[src/rtl/byte_frame_assembler.sv]
// Byte-stream frame assembler: SYNC, length, payload, XOR checksum -> one wide word.
// Optional stall timeout is compiled in with `define BFA_TIMEOUT_EN.
module byte_frame_assembler #(
    parameter logic [7:0] SYNC_BYTE = 8'hA5,
    parameter int         MAX_LEN   = 8,
    parameter int         TIMEOUT   = 16
) (
    input  logic                 clk,
    input  logic                 areset,
    input  logic                 in_valid,
    input  logic [7:0]           in,
    output logic                 out_valid,
    output logic                 out_err,
    output logic [3:0]           out_len,
    output logic [MAX_LEN*8-1:0] out_data,
    output logic                 busy
);

    typedef enum logic [1:0] {S_IDLE, S_LEN, S_PAYLOAD, S_CSUM} state_t;

    state_t               r_state;
    logic [3:0]           r_len;
    logic [3:0]           r_cnt;
    logic [7:0]           r_csum;
    logic [MAX_LEN*8-1:0] r_stage;
    logic                 w_timeout;
    logic                 w_len_ok;

    assign w_len_ok = (in >= 8'd1) && (in <= 8'(MAX_LEN));

`ifdef BFA_TIMEOUT_EN
    localparam int TW = $clog2(TIMEOUT + 1);
    logic [TW-1:0] r_tmo;

    assign w_timeout = (r_state != S_IDLE) && (r_tmo == TW'(TIMEOUT));

    // Every state change coincides with a valid byte or a timeout, so those clears cover it.
    always_ff @(posedge clk or posedge areset) begin
        if (areset) begin
            r_tmo <= '0;
        end else if (in_valid || w_timeout || (r_state == S_IDLE)) begin
            r_tmo <= '0;
        end else if (r_tmo != TW'(TIMEOUT)) begin
            r_tmo <= r_tmo + 1'b1;
        end
    end
`else
    logic w_unused_timeout;
    assign w_unused_timeout = (TIMEOUT != 0);
    assign w_timeout        = 1'b0;
`endif

    always_ff @(posedge clk or posedge areset) begin
        if (areset) begin
            r_state   <= S_IDLE;
            r_len     <= '0;
            r_cnt     <= '0;
            r_csum    <= '0;
            r_stage   <= '0;
            out_valid <= 1'b0;
            out_err   <= 1'b0;
            out_len   <= '0;
            out_data  <= '0;
            busy      <= 1'b0;
        end else begin
            out_valid <= 1'b0;
            out_err   <= 1'b0;
            if (w_timeout) begin
                out_err <= 1'b1;
                r_state <= S_IDLE;
                busy    <= 1'b0;
            end else if (in_valid) begin
                case (r_state)
                    S_IDLE: begin
                        if (in == SYNC_BYTE) begin
                            r_state <= S_LEN;
                            busy    <= 1'b1;
                        end
                    end
                    S_LEN: begin
                        if (w_len_ok) begin
                            r_len   <= in[3:0];
                            r_csum  <= in;
                            r_cnt   <= '0;
                            r_stage <= '0;
                            r_state <= S_PAYLOAD;
                        end else begin
                            out_err <= 1'b1;
                            r_state <= S_IDLE;
                            busy    <= 1'b0;
                        end
                    end
                    S_PAYLOAD: begin
                        r_stage[8*r_cnt +: 8] <= in;
                        r_csum                <= r_csum ^ in;
                        r_cnt                 <= r_cnt + 4'd1;
                        if ((r_cnt + 4'd1) == r_len) begin
                            r_state <= S_CSUM;
                        end
                    end
                    S_CSUM: begin
                        if (in == r_csum) begin
                            out_data  <= r_stage;
                            out_len   <= r_len;
                            out_valid <= 1'b1;
                        end else begin
                            out_err <= 1'b1;
                        end
                        r_state <= S_IDLE;
                        busy    <= 1'b0;
                    end
                    default: begin
                        r_state <= S_IDLE;
                        busy    <= 1'b0;
                    end
                endcase
            end
        end
    end

endmodule

[config.mk]
export PLATFORM = asap7
export DESIGN_NAME = byte_frame_assembler
export DESIGN_NICKNAME = d
export VERILOG_FILES = /design/src/rtl/byte_frame_assembler.sv
export SDC_FILE = /design/constraint.sdc
export NUM_CORES = 1
export LEC_CHECK = 0
export BUFFER_PORTS_ARGS = -buffer_cell BUFx2_ASAP7_75t_R
export CORE_ASPECT_RATIO = 0.5
export CORE_MARGIN = 1.5
export CORE_UTILIZATION = 35
export CORNER = TC
export DETAILED_ROUTE_END_ITERATION = 10
export MAX_ROUTING_LAYER = M5
export PLACE_DENSITY = 0.56
export SLEW_MARGIN = 40
export SYNTH_ARGS = -nofsm -noshare
export SYNTH_HDL_FRONTEND = slang
export SYNTH_SLANG_ARGS = --single-unit
[constraint.sdc]
# times in ps, capacitances in fF
create_clock -name clk -period 1326 [get_ports clk]
set_clock_uncertainty 20 [all_clocks]
set_input_delay 132.6 -clock clk [delete_from_list [all_inputs] [get_ports clk]]
set_output_delay 132.6 -clock clk [all_outputs]
set_load 5 [all_outputs]
# Yosys cells after proc, flatten, opt, wreduce, memory -nomap -nowiden
# Cells that the tools add are included.
classes:
  n_addsub: 2
  magnitude_cmp: 2
  eq_ne: 10
  shift: 2
  n_mux: 21
  bitwise_logic: 1
  n_reduce_logical: 9
ops:
  columns: ["operator", "n"]
  rows:
  - ["one-hot mux 64 bit (2 select lines)", 1]
  - ["bitwise mux 64 bit", 1]
  - ["2-to-1 mux 64 bit", 1]
  - ["variable shift 8 x 34 -> 64 bit (first input constant)", 1]
  - ["variable part select 8 x 34 -> 64 bit", 1]
  - ["negation 7 -> 34 bit", 1]
  - ["one-hot mux 8 bit (2 select lines)", 1]
  - ["AND reduction 3 bit", 4]
  - ["equality test 8 bit", 1]
  - ["equality test 8 bit (second input constant)", 1]
  - [">= comparator 8 x 1 -> 1 bit (second input constant)", 1]
  - ["less-or-equal comparator 8 x 4 -> 1 bit (second input constant)", 1]
  - ["2-to-1 mux 1 bit", 8]
  - ["2-to-1 mux 8 bit", 1]
  - ["inequality test 2 bit (second input constant)", 4]
  - ["one-hot mux 2 bit (4 select lines)", 1]
  - ["one-hot mux 4 bit (2 select lines)", 1]
  - ["bitwise XOR 8 bit", 1]
  - ["2-to-1 mux 2 bit", 3]
  - ["adder 4 x 1 -> 4 bit (second input constant)", 1]
  - ["equality test 2 bit (second input constant)", 2]
  - ["equality test 4 bit", 1]
  - ["2-to-1 mux 4 bit", 1]
  - ["AND reduction 4 bit", 1]
  - ["other kinds (7)", 7]
totals:
  reg_bits: 153
  input_bits: 11
  out_inout_bits: 71
  wordCells: 57

# Depth between registers and ports, before layout
# Gate-level depths: netlist of the first run.
logic_depth:
  word_depth: 5
  mapped_depth: 9
  mapped_depth_nobuf: 5

# Worst setup path before layout of the first run
# No wires, ideal clock.
synth_timing:
  kind: "input port to flip-flop"
  start: "input in[6]"
  end: "register out_len[0]"
  setup_ps: 18.8
  arrival_time_ps: 333.9
  required_ps: 1287.2
  setup_slack_ps: 953.3
  path_stages: 8
  n_path_buf: 3
  path_cell_list: "XNOR2x2 > OR3x1 > OR4x1 > BUFx6f > BUFx6f > BUFx12f > NAND2x1 > OA21x2"
synth_via:
  elab_chain_cells: 2
synth_rtl:
  columns: ["element", "line_no", "source"]
  rows:
  - ["start: declaration", "11", "input logic [7:0] in,"]
  - ["equality test 8 bit", "102", "if (in == r_csum) begin"]
  - ["AND reduction 3 bit (no source line)", null, null]
  - ["end signal: assignment", "104", "out_len <= r_len;"]
  - ["end: declaration", "14", "output logic [3:0] out_len,"]
# No other way between the ends.
# A chain may end at the register's enable or synchronous reset.

# Final worst setup path of the first run
layout_timing:
  start: "register r_state[0]"
  end: "register out_data[37]"
layout_via:
  elab_chain_cells: 2
layout_rtl:
  columns: ["element", "line_no", "source"]
  rows:
  - ["start: declaration", "21", "state_t r_state;"]
  - ["start signal: assignment", "55", "r_state <= S_IDLE;"]
  - ["start signal: assignment", "70", "r_state <= S_IDLE;"]
  - ["start signal: assignment", "76", "r_state <= S_LEN;"]
  - ["equality test 2 bit", "73", "case (r_state)"]
  - ["AND reduction 3 bit (no source line)", null, null]
  - ["end signal: assignment", "103", "out_data <= r_stage;"]
  - ["end: declaration", "15", "output logic [MAX_LEN*8-1:0] out_data,"]
# No other way between the ends.

==> results of run 1 <==
worst min-delay path by stage:
stage | to | slack, ps | startpoint
6_report | out_data[52]$_DFFE_PP0P_ | 43 | areset
2_1_floorplan | out_len[2]$_DFFE_PP0P_ | 43 | r_len[2]$_DFFE_PP0P_
3_5_place_dp | r_stage[24]$_DFFE_PP0P_ | 48 | r_stage[24]$_DFFE_PP0P_
4_1_cts | out_data[52]$_DFFE_PP0P_ | 43 | areset
3_3_place_gp | r_csum[4]$_DFFE_PP0P_ | 47 | r_csum[4]$_DFFE_PP0P_
5_1_grt | out_data[52]$_DFFE_PP0P_ | 41 | areset
final cells by class:
class / count / area share
tie: 153 / 0.0535
multi-input combinational: 326 / 0.286
clock buffer: 26 / 0.0541
clock inverter: 6 / 0.00641
sequential: 153 / 0.464
timing repair buffer: 88 / 0.0638
tap: 88 / 0.0205
inverter: 148 / 0.0525
synthesized netlist by cell type (5+ instances only):
| master | count |
|---|---|
| DFFASRHQNx1_ASAP7_75t_R | 153 |
| XNOR2x2_ASAP7_75t_R | 7 |
| OAI21x1_ASAP7_75t_R | 10 |
| AND4x1_ASAP7_75t_R | 8 |
| AND2x2_ASAP7_75t_R | 7 |
| INVx1_ASAP7_75t_R | 147 |
| BUFx3_ASAP7_75t_R | 15 |
| AO22x2_ASAP7_75t_R | 16 |
| NOR2x1_ASAP7_75t_R | 11 |
| AO21x1_ASAP7_75t_R | 20 |
| AOI21x1_ASAP7_75t_R | 6 |
| AO22x1_ASAP7_75t_R | 42 |
| OR3x1_ASAP7_75t_R | 9 |
| OA21x2_ASAP7_75t_R | 73 |
| AND3x1_ASAP7_75t_R | 8 |
| AO32x1_ASAP7_75t_R | 6 |
| NAND2x1_ASAP7_75t_R | 74 |
| OR4x1_ASAP7_75t_R | 6 |
| XNOR2x1_ASAP7_75t_R | 5 |
| BUFx2_ASAP7_75t_R | 18 |
worst max-delay path, cell delays in order (launching register included):
cell and delay, ps:
DFFASRHQNx1_ASAP7_75t_R 95, INVx1_ASAP7_75t_R 49, NAND2x1_ASAP7_75t_R 31, OR4x1_ASAP7_75t_R 44, BUFx6f_ASAP7_75t_R 31, BUFx24_ASAP7_75t_R 40, BUFx16f_ASAP7_75t_R 32, NAND2x1_ASAP7_75t_R 21
OA21x2_ASAP7_75t_R 23
per-layer routing:
| layer | wire [um] | share of wire | GRT usage |
|---|---|---|---|
| M2 | 892 | 0.42 | 0.152 |
| M3 | 992 | 0.47 | 0.121 |
| M4 | 136 | 0.064 | 0.0172 |
| M5 | 90 | 0.043 | 0.0210 |
| M6 | 0 | 0 | - |
| M7 | 0 | 0 | - |
sequential cells by signal, indices dropped and copies added (netlist names):
signal	count
out_err	1
r_stage	64
r_cnt	4
out_valid	1
r_state	2
out_len	4
r_len	4
busy	1
r_csum	8
out_data	64
metrics by stage:
| step | power, uW | setup slack (ps) | area, sq um | hold slack (ps) |
|---|---|---|---|---|
| 6_report | 334 | 886 | 125 | 42.8 |
| 4_1_cts | 336 | 905 | 125 | 42.7 |
| 2_1_floorplan | 161 | 758 | 110 | 43.4 |
| 5_1_grt | 344 | 877 | 125 | 40.9 |
| 3_5_place_dp | 166 | 831 | 118 | 48.4 |
| 3_3_place_gp | 165 | 827 | 116 | 47.3 |
cells by family after synthesis:
kind of cell / count (synthesis) / share of synthesized area
compound gates: 180 / 0.200
xor+xnor: 15 / 0.0239
buf+inv: 187 / 0.0969
flops: 153 / 0.559
other cells: 1 / 0.000421
simple gates: 131 / 0.121
report_power, final:
group	switching [uW]	internal (uW)	total [uW]	leakage, uW
combinational	25.2	18.3	43.6	0.0651
sequential	9.86	110	120	0.0267
clock	61.5	108	170	0.0112
total	96.6	237	334	0.103
==> impl_metrics.toml, run 1 <==
[worst_setup_path]
rr_startpoint = "r_state[0]$_DFFE_PP0P_"
reg2reg_to = "out_data[37]$_DFFE_PP0P_"
end_kind = "flip-flop"
worst_setup_path_start_kind = "flip-flop"
reg2reg_slack_ps = 886
r2r_cells = 8
crit_path_dat_ps = 477
worst_setup_path_startpoint = "r_state[0]$_DFFE_PP0P_"
cp-endpoint = "out_data[37]$_DFFE_PP0P_"
critical_path_required_ps = 1363
crit_type = "reg2reg"
worst-path-max-fanout = 39

[cells_and_area]
instances_no_fill = 988
finish.net_count = 898
antennaDiodeCount = 0
filler_cell_count = 1401
ff_latch_area_sq_um = 58.0
post_route_cells_drive_above_1_share = 0.266
layout_common_cells = "DFFASRHQNx1_ASAP7_75t_R, TIEHIx1_ASAP7_75t_R, INVx1_ASAP7_75t_R"
multi_input_area_sq_um = 35.7
syn2layout_area_growth_pct = 20.5
final_core_utilization = 0.433

[clock_network]
clock_sink_count = 153
htreeDepth = 4
postCtsSetupRepairBufs = 0
cell_at_the_root_of_the_clock_tree = "BUFx8_ASAP7_75t_R"
cts_resized = 0
clock_tree.buffer_depth = 2
cts_tree = "done"
cts.hold.buffers_added = 0
cts.clk_slew.worst_paths_ps = 14
source_to_sink_clock_delay_at_the_later_pin_of_the_worst_skew_pair_ps = 79
cts_buffers = 17

[grt]
first_global_vias = 6156
pin_count_of_the_biggest_net_entering_global_routing = 58
grt_pass1_wl_um = 3320
globalRoute.totalOverflow = 0
globalRouteTotalUtil = 0.0827

[run_status]
outcome = "finished, final reports clean"

[sta]
worst_max_slew_margin_expressed_relative_to_the_limit = 0.438
finalWorstPathRequiredPeriod_ps = 440
setup-tns-final_ps = 0
setup_viol = 0
worst-slew-pin-transition_ps = 180
finalCritPeriodShare = 0.332
slew_viol_final = 0
hold_viol = 0
rsz0062_at_grt = "false"
max_clock_freq_mhz = 2270

[yosys]
synth_area_sq_um = 104
yosys_register_bits = 153
syn_area_per_cell_sq_um = 0.156
yosysTopAreaCell = "DFFASRHQNx1_ASAP7_75t_R"
async_reset_ff_frac = 1.00
dominantRegCellSynth = "DFFASRHQNx1_ASAP7_75t_R"
postSynthCellCount = 667
synth_cell_types = 33
synth_top_area_frac = 0.559
synth_seq_area_share = 0.559
yosys_warnings = 1
synth.area.top_cells = "DFFASRHQNx1_ASAP7_75t_R, OA21x2_ASAP7_75t_R, NAND2x1_ASAP7_75t_R"

[die]
fp.dieH_um = 15.2
initial_utilization = 0.360
die_area_sq_um = 415
floorplan.core_area_sq_um = 289
number_of_placed_i_o_pins = 82
fp.dieW_um = 27.4
site_row_count = 44

[route]
detail-route-antenna-nets = 0
drt_first_pass_iters = 3
drt_iter0_drc = 150
drc = 0
postRouteWirelength_um = 2110
wl_per_cell_um = 2.14
num_vias = 6594
avgViaCountPerCell = 6.67

[placed_design]
finalWeightedCongestion = 0.578
port_buffers = 81
detailed_place_hpwl_um = 1430
placed_cells = 956

[pwr]
total_leakage_power_uw = 0.103
max-vdd-ir-drop_uv = 1040
pwr_density_cell_mw_per_mm2 = 2670

[min_path]
worst_hold_path_type = "in2async"

[run]
timing.max_cap.violations = 0
No activity file was read; power rests on OpenSTA's default activity.
==> run 2: changes to the inputs <==
--- a/config.mk
+++ b/config.mk
@@ -5,6 +5,7 @@
 export SDC_FILE = /design/constraint.sdc
 export NUM_CORES = 1
 export LEC_CHECK = 0
+export ABC_AREA = 1
 export BUFFER_PORTS_ARGS = -buffer_cell BUFx2_ASAP7_75t_R
 export CORE_ASPECT_RATIO = 0.5
 export CORE_MARGIN = 1.5
@@ -12,7 +13,7 @@
 export CORNER = TC
 export DETAILED_ROUTE_END_ITERATION = 10
 export MAX_ROUTING_LAYER = M5
-export PLACE_DENSITY = 0.56
+export PLACE_DENSITY = 0.58
 export SLEW_MARGIN = 40
 export SYNTH_ARGS = -nofsm -noshare
 export SYNTH_HDL_FRONTEND = slang
==> constraint.sdc (replaced) <==
# times in ps, capacitances in fF
create_clock -name clk -period 390 [get_ports clk]
set_clock_uncertainty 20 [all_clocks]
set_input_delay 39 -clock clk [delete_from_list [all_inputs] [get_ports clk]]
set_output_delay 39 -clock clk [all_outputs]
set_load 5 [all_outputs]
==> run 2 against run 1 <==
Against the previous run:
- synthesized area up 12%
- via count up 11%
- routed wire length up 6.9%
- register-to-register slack worse by 850 ps
- hold slack worse by 36 ps
- cell area up 11%
- non-clock buffer count up 28
- critical endpoint is now r_stage[9]$_DFFE_PP0P_
- first-iteration DRC count up 3.3%
- final cell count up 16%
- highest routed layer unchanged
==> impl_metrics.toml, run 2 <==
[yosys]
synth_area_sq_um = 116
synth_top_area_frac = 0.500
synth_cell_types = 28
postSynthCellCount = 770
async_reset_ff_frac = 1.00
synth.area.top_cells = "DFFASRHQNx1_ASAP7_75t_R, OAI21x1_ASAP7_75t_R, NAND3x1_ASAP7_75t_R"
yosys_warnings = 1
syn_area_per_cell_sq_um = 0.151
yosysTopAreaCell = "DFFASRHQNx1_ASAP7_75t_R"
yosys_register_bits = 153
dominantRegCellSynth = "DFFASRHQNx1_ASAP7_75t_R"
synth_most_common_cell = "INVx1_ASAP7_75t_R"
post_synth_most_frequent_cells = "INVx1_ASAP7_75t_R, DFFASRHQNx1_ASAP7_75t_R, OAI21x1_ASAP7_75t_R, NAND3x1_ASAP7_75t_R, OR3x1_ASAP7_75t_R"
synth_seq_area_share = 0.500

[die]
number_of_placed_i_o_pins = 82
fp.dieH_um = 15.9
floorplan.core_area_sq_um = 326
initial_utilization = 0.355
site_row_count = 47
die_area_sq_um = 456
fp.dieW_um = 28.7

[sta]
finalWorstPathRequiredPeriod_ps = 355
max_clock_freq_mhz = 2820
worst_max_slew_margin_expressed_relative_to_the_limit = 0.500
worst-slew-pin-transition_ps = 160
setup_viol = 0
finalCritPeriodShare = 0.911
rsz0062_at_grt = "false"
hold_slack_ps = 6.80
hold_viol = 0
setup-tns-final_ps = 0
slew_viol_final = 0

[pwr]
cellInternalPower_uw = 1230
p_switching_uw = 837
combPwrFrac = 0.348
p_clk_frac = 0.265
max-vdd-ir-drop_uv = 4660
pwr_density_cell_mw_per_mm2 = 14900
seq_power_share = 0.387
total_leakage_power_uw = 0.105
power.switching_fraction = 0.404

[worst_setup_path]
crit_type = "reg2reg"
crit_path_dat_ps = 388
worst-path-max-fanout = 19
worst_setup_path_start_kind = "flip-flop"
critical_path_required_ps = 423
end_kind = "flip-flop"

[placed_design]
port_buffers = 81
detailed_place_hpwl_um = 1660
finalWeightedCongestion = 0.590

[clock_network]
cts.hold.buffers_added = 8
clock_tree.buffer_depth = 2
cts.clk_slew.worst_paths_ps = 14
clock_sink_count = 153
htreeDepth = 4
cts_tree = "done"
source_to_sink_clock_delay_at_the_later_pin_of_the_worst_skew_pair_ps = 80
cts_buffers = 17
cts_resized = 0
cell_at_the_root_of_the_clock_tree = "BUFx8_ASAP7_75t_R"
postCtsSetupRepairBufs = 0

[route]
num_vias = 7345
drc = 0
detail-route-antenna-nets = 0
m2_length_um = 961
drt_iter0_drc = 155
wl_m3_um = 1080
drt_first_pass_iters = 4
wl_per_cell_um = 1.97
avgViaCountPerCell = 6.40
postRouteWirelength_um = 2260
m4WireLength_um = 127

[cells_and_area]
layout_common_cells = "INVx1_ASAP7_75t_R, DFFASRHQNx1_ASAP7_75t_R, TIEHIx1_ASAP7_75t_R"
antennaDiodeCount = 0
finish.net_count = 1028
final_common_cell = "INVx1_ASAP7_75t_R"
filler_cell_count = 1611
post_route_cells_drive_above_1_share = 0.167
top_regs = "out_data x64, r_stage x64, r_csum x8"
syn2layout_area_growth_pct = 20.1

[grt]
globalRouteTotalUtil = 0.0811
globalRoute.totalOverflow = 0
first_global_vias = 6937
pin_count_of_the_biggest_net_entering_global_routing = 53
grt_pass1_wl_um = 3630

[run]
timing.max_cap.violations = 0

[run_status]
outcome = "finished, final reports clean"

[min_path]
worst_hold_path_type = "in2reg"
[run 2: cell types whose count changed in the layout (fill, tap and decap cells not counted), sizes merged, moves of 9 or more]
cell,before,now
BUF,114,136
OR3,9,52
INV,153,179
NOR3,0,9
NAND2,74,39
AO22,58,0
NAND3,1,70
AO21,20,10
OAI21,10,151
OA21,73,1
NOR2,14,38
[run 2: final timing paths]
| kind | start | depth (start not counted) | slack, ps | end |
|---|---|---|---|---|
| max | r_state[0]$_DFFE_PP0P_ | 7 | 35 | r_stage[9]$_DFFE_PP0P_ |
| min | in[0] | 3 | 7 | r_len[0]$_DFFE_PP0P_ |
| max reg2reg | r_state[0]$_DFFE_PP0P_ | 7 | 35 | r_stage[9]$_DFFE_PP0P_ |
| min reg2reg | r_stage[61]$_DFFE_PP0P_ | 1 | 36 | r_stage[61]$_DFFE_PP0P_ |
| max in group asynchronous | areset | 6 | 218 | r_stage[44]$_DFFE_PP0P_ |
| min in group asynchronous | areset | 5 | 9 | out_data[43]$_DFFE_PP0P_ |
[run 2: power groups by stage]
| stage | Sequential, uW | Clock, uW | Combinational [uW] |
|---|---|---|---|
| 2_1_floorplan | 776 | 0 | 627 |
| 3_3_place_gp | 809 | 0 | 709 |
| 3_5_place_dp | 812 | 0 | 715 |
| 4_1_cts | 802 | 555 | 719 |
| 5_1_grt | 813 | 570 | 760 |
| 6_report | 801 | 550 | 720 |
[run 2: cells by family after synthesis]
group	after synthesis	synth area share
compound gates	172	0.171
xor+xnor	10	0.0138
buf+inv	207	0.0918
flops	153	0.500
other cells	1	0.000377
simple gates	227	0.223
[run 2: routing by layer]
metal  vias to the layer above  global-route usage  share of wire
M1                        2772                   -              -
M2                        4193               0.148           0.43
M3                         301               0.122           0.48
M4                          79              0.0167          0.056
M5                           0              0.0184          0.039
M6                           0                   -              0
M7                           -                   -              0
[run 2: metrics by stage]
| stage | instances | utilization | power, uW | cell area (sq um) | worst slack [ps] |
|---|---|---|---|---|---|
| 5_1_grt | 1148 | 0.427 | 2140 | 139 | 26.5 |
| 6_report | 1148 | 0.427 | 2070 | 139 | 34.8 |
| 2_1_floorplan | 922 | - | 1400 | 123 | 81.5 |
| 3_5_place_dp | 1107 | 0.402 | 1530 | 131 | 50.2 |
| 3_3_place_gp | 1107 | 0.402 | 1520 | 131 | 53.7 |
| 4_1_cts | 1147 | 0.425 | 2080 | 139 | 43.1 |
[run 2: final cells by class]
class | instances | area (sq um) | area share
clock buffer | 20 | 5.86 | 0.0421
clock inverter | 12 | 1.11 | 0.00796
inverter | 167 | 7.36 | 0.0529
multi-input combinational | 409 | 47.2 | 0.339
sequential | 153 | 58.0 | 0.417
tap | 118 | 3.44 | 0.0247
tie | 153 | 6.69 | 0.0481
timing repair buffer | 116 | 9.49 | 0.0682
[run 2: critical path: stages (launching register included)]
cell	delay, ps
DFFASRHQNx1_ASAP7_75t_R	81
INVx1_ASAP7_75t_R	27
NOR2x1_ASAP7_75t_R	21
BUFx3_ASAP7_75t_R	43
INVx2_ASAP7_75t_R	34
NOR2x1_ASAP7_75t_R	20
NOR3x1_ASAP7_75t_R	47
OAI21x1_ASAP7_75t_R	26
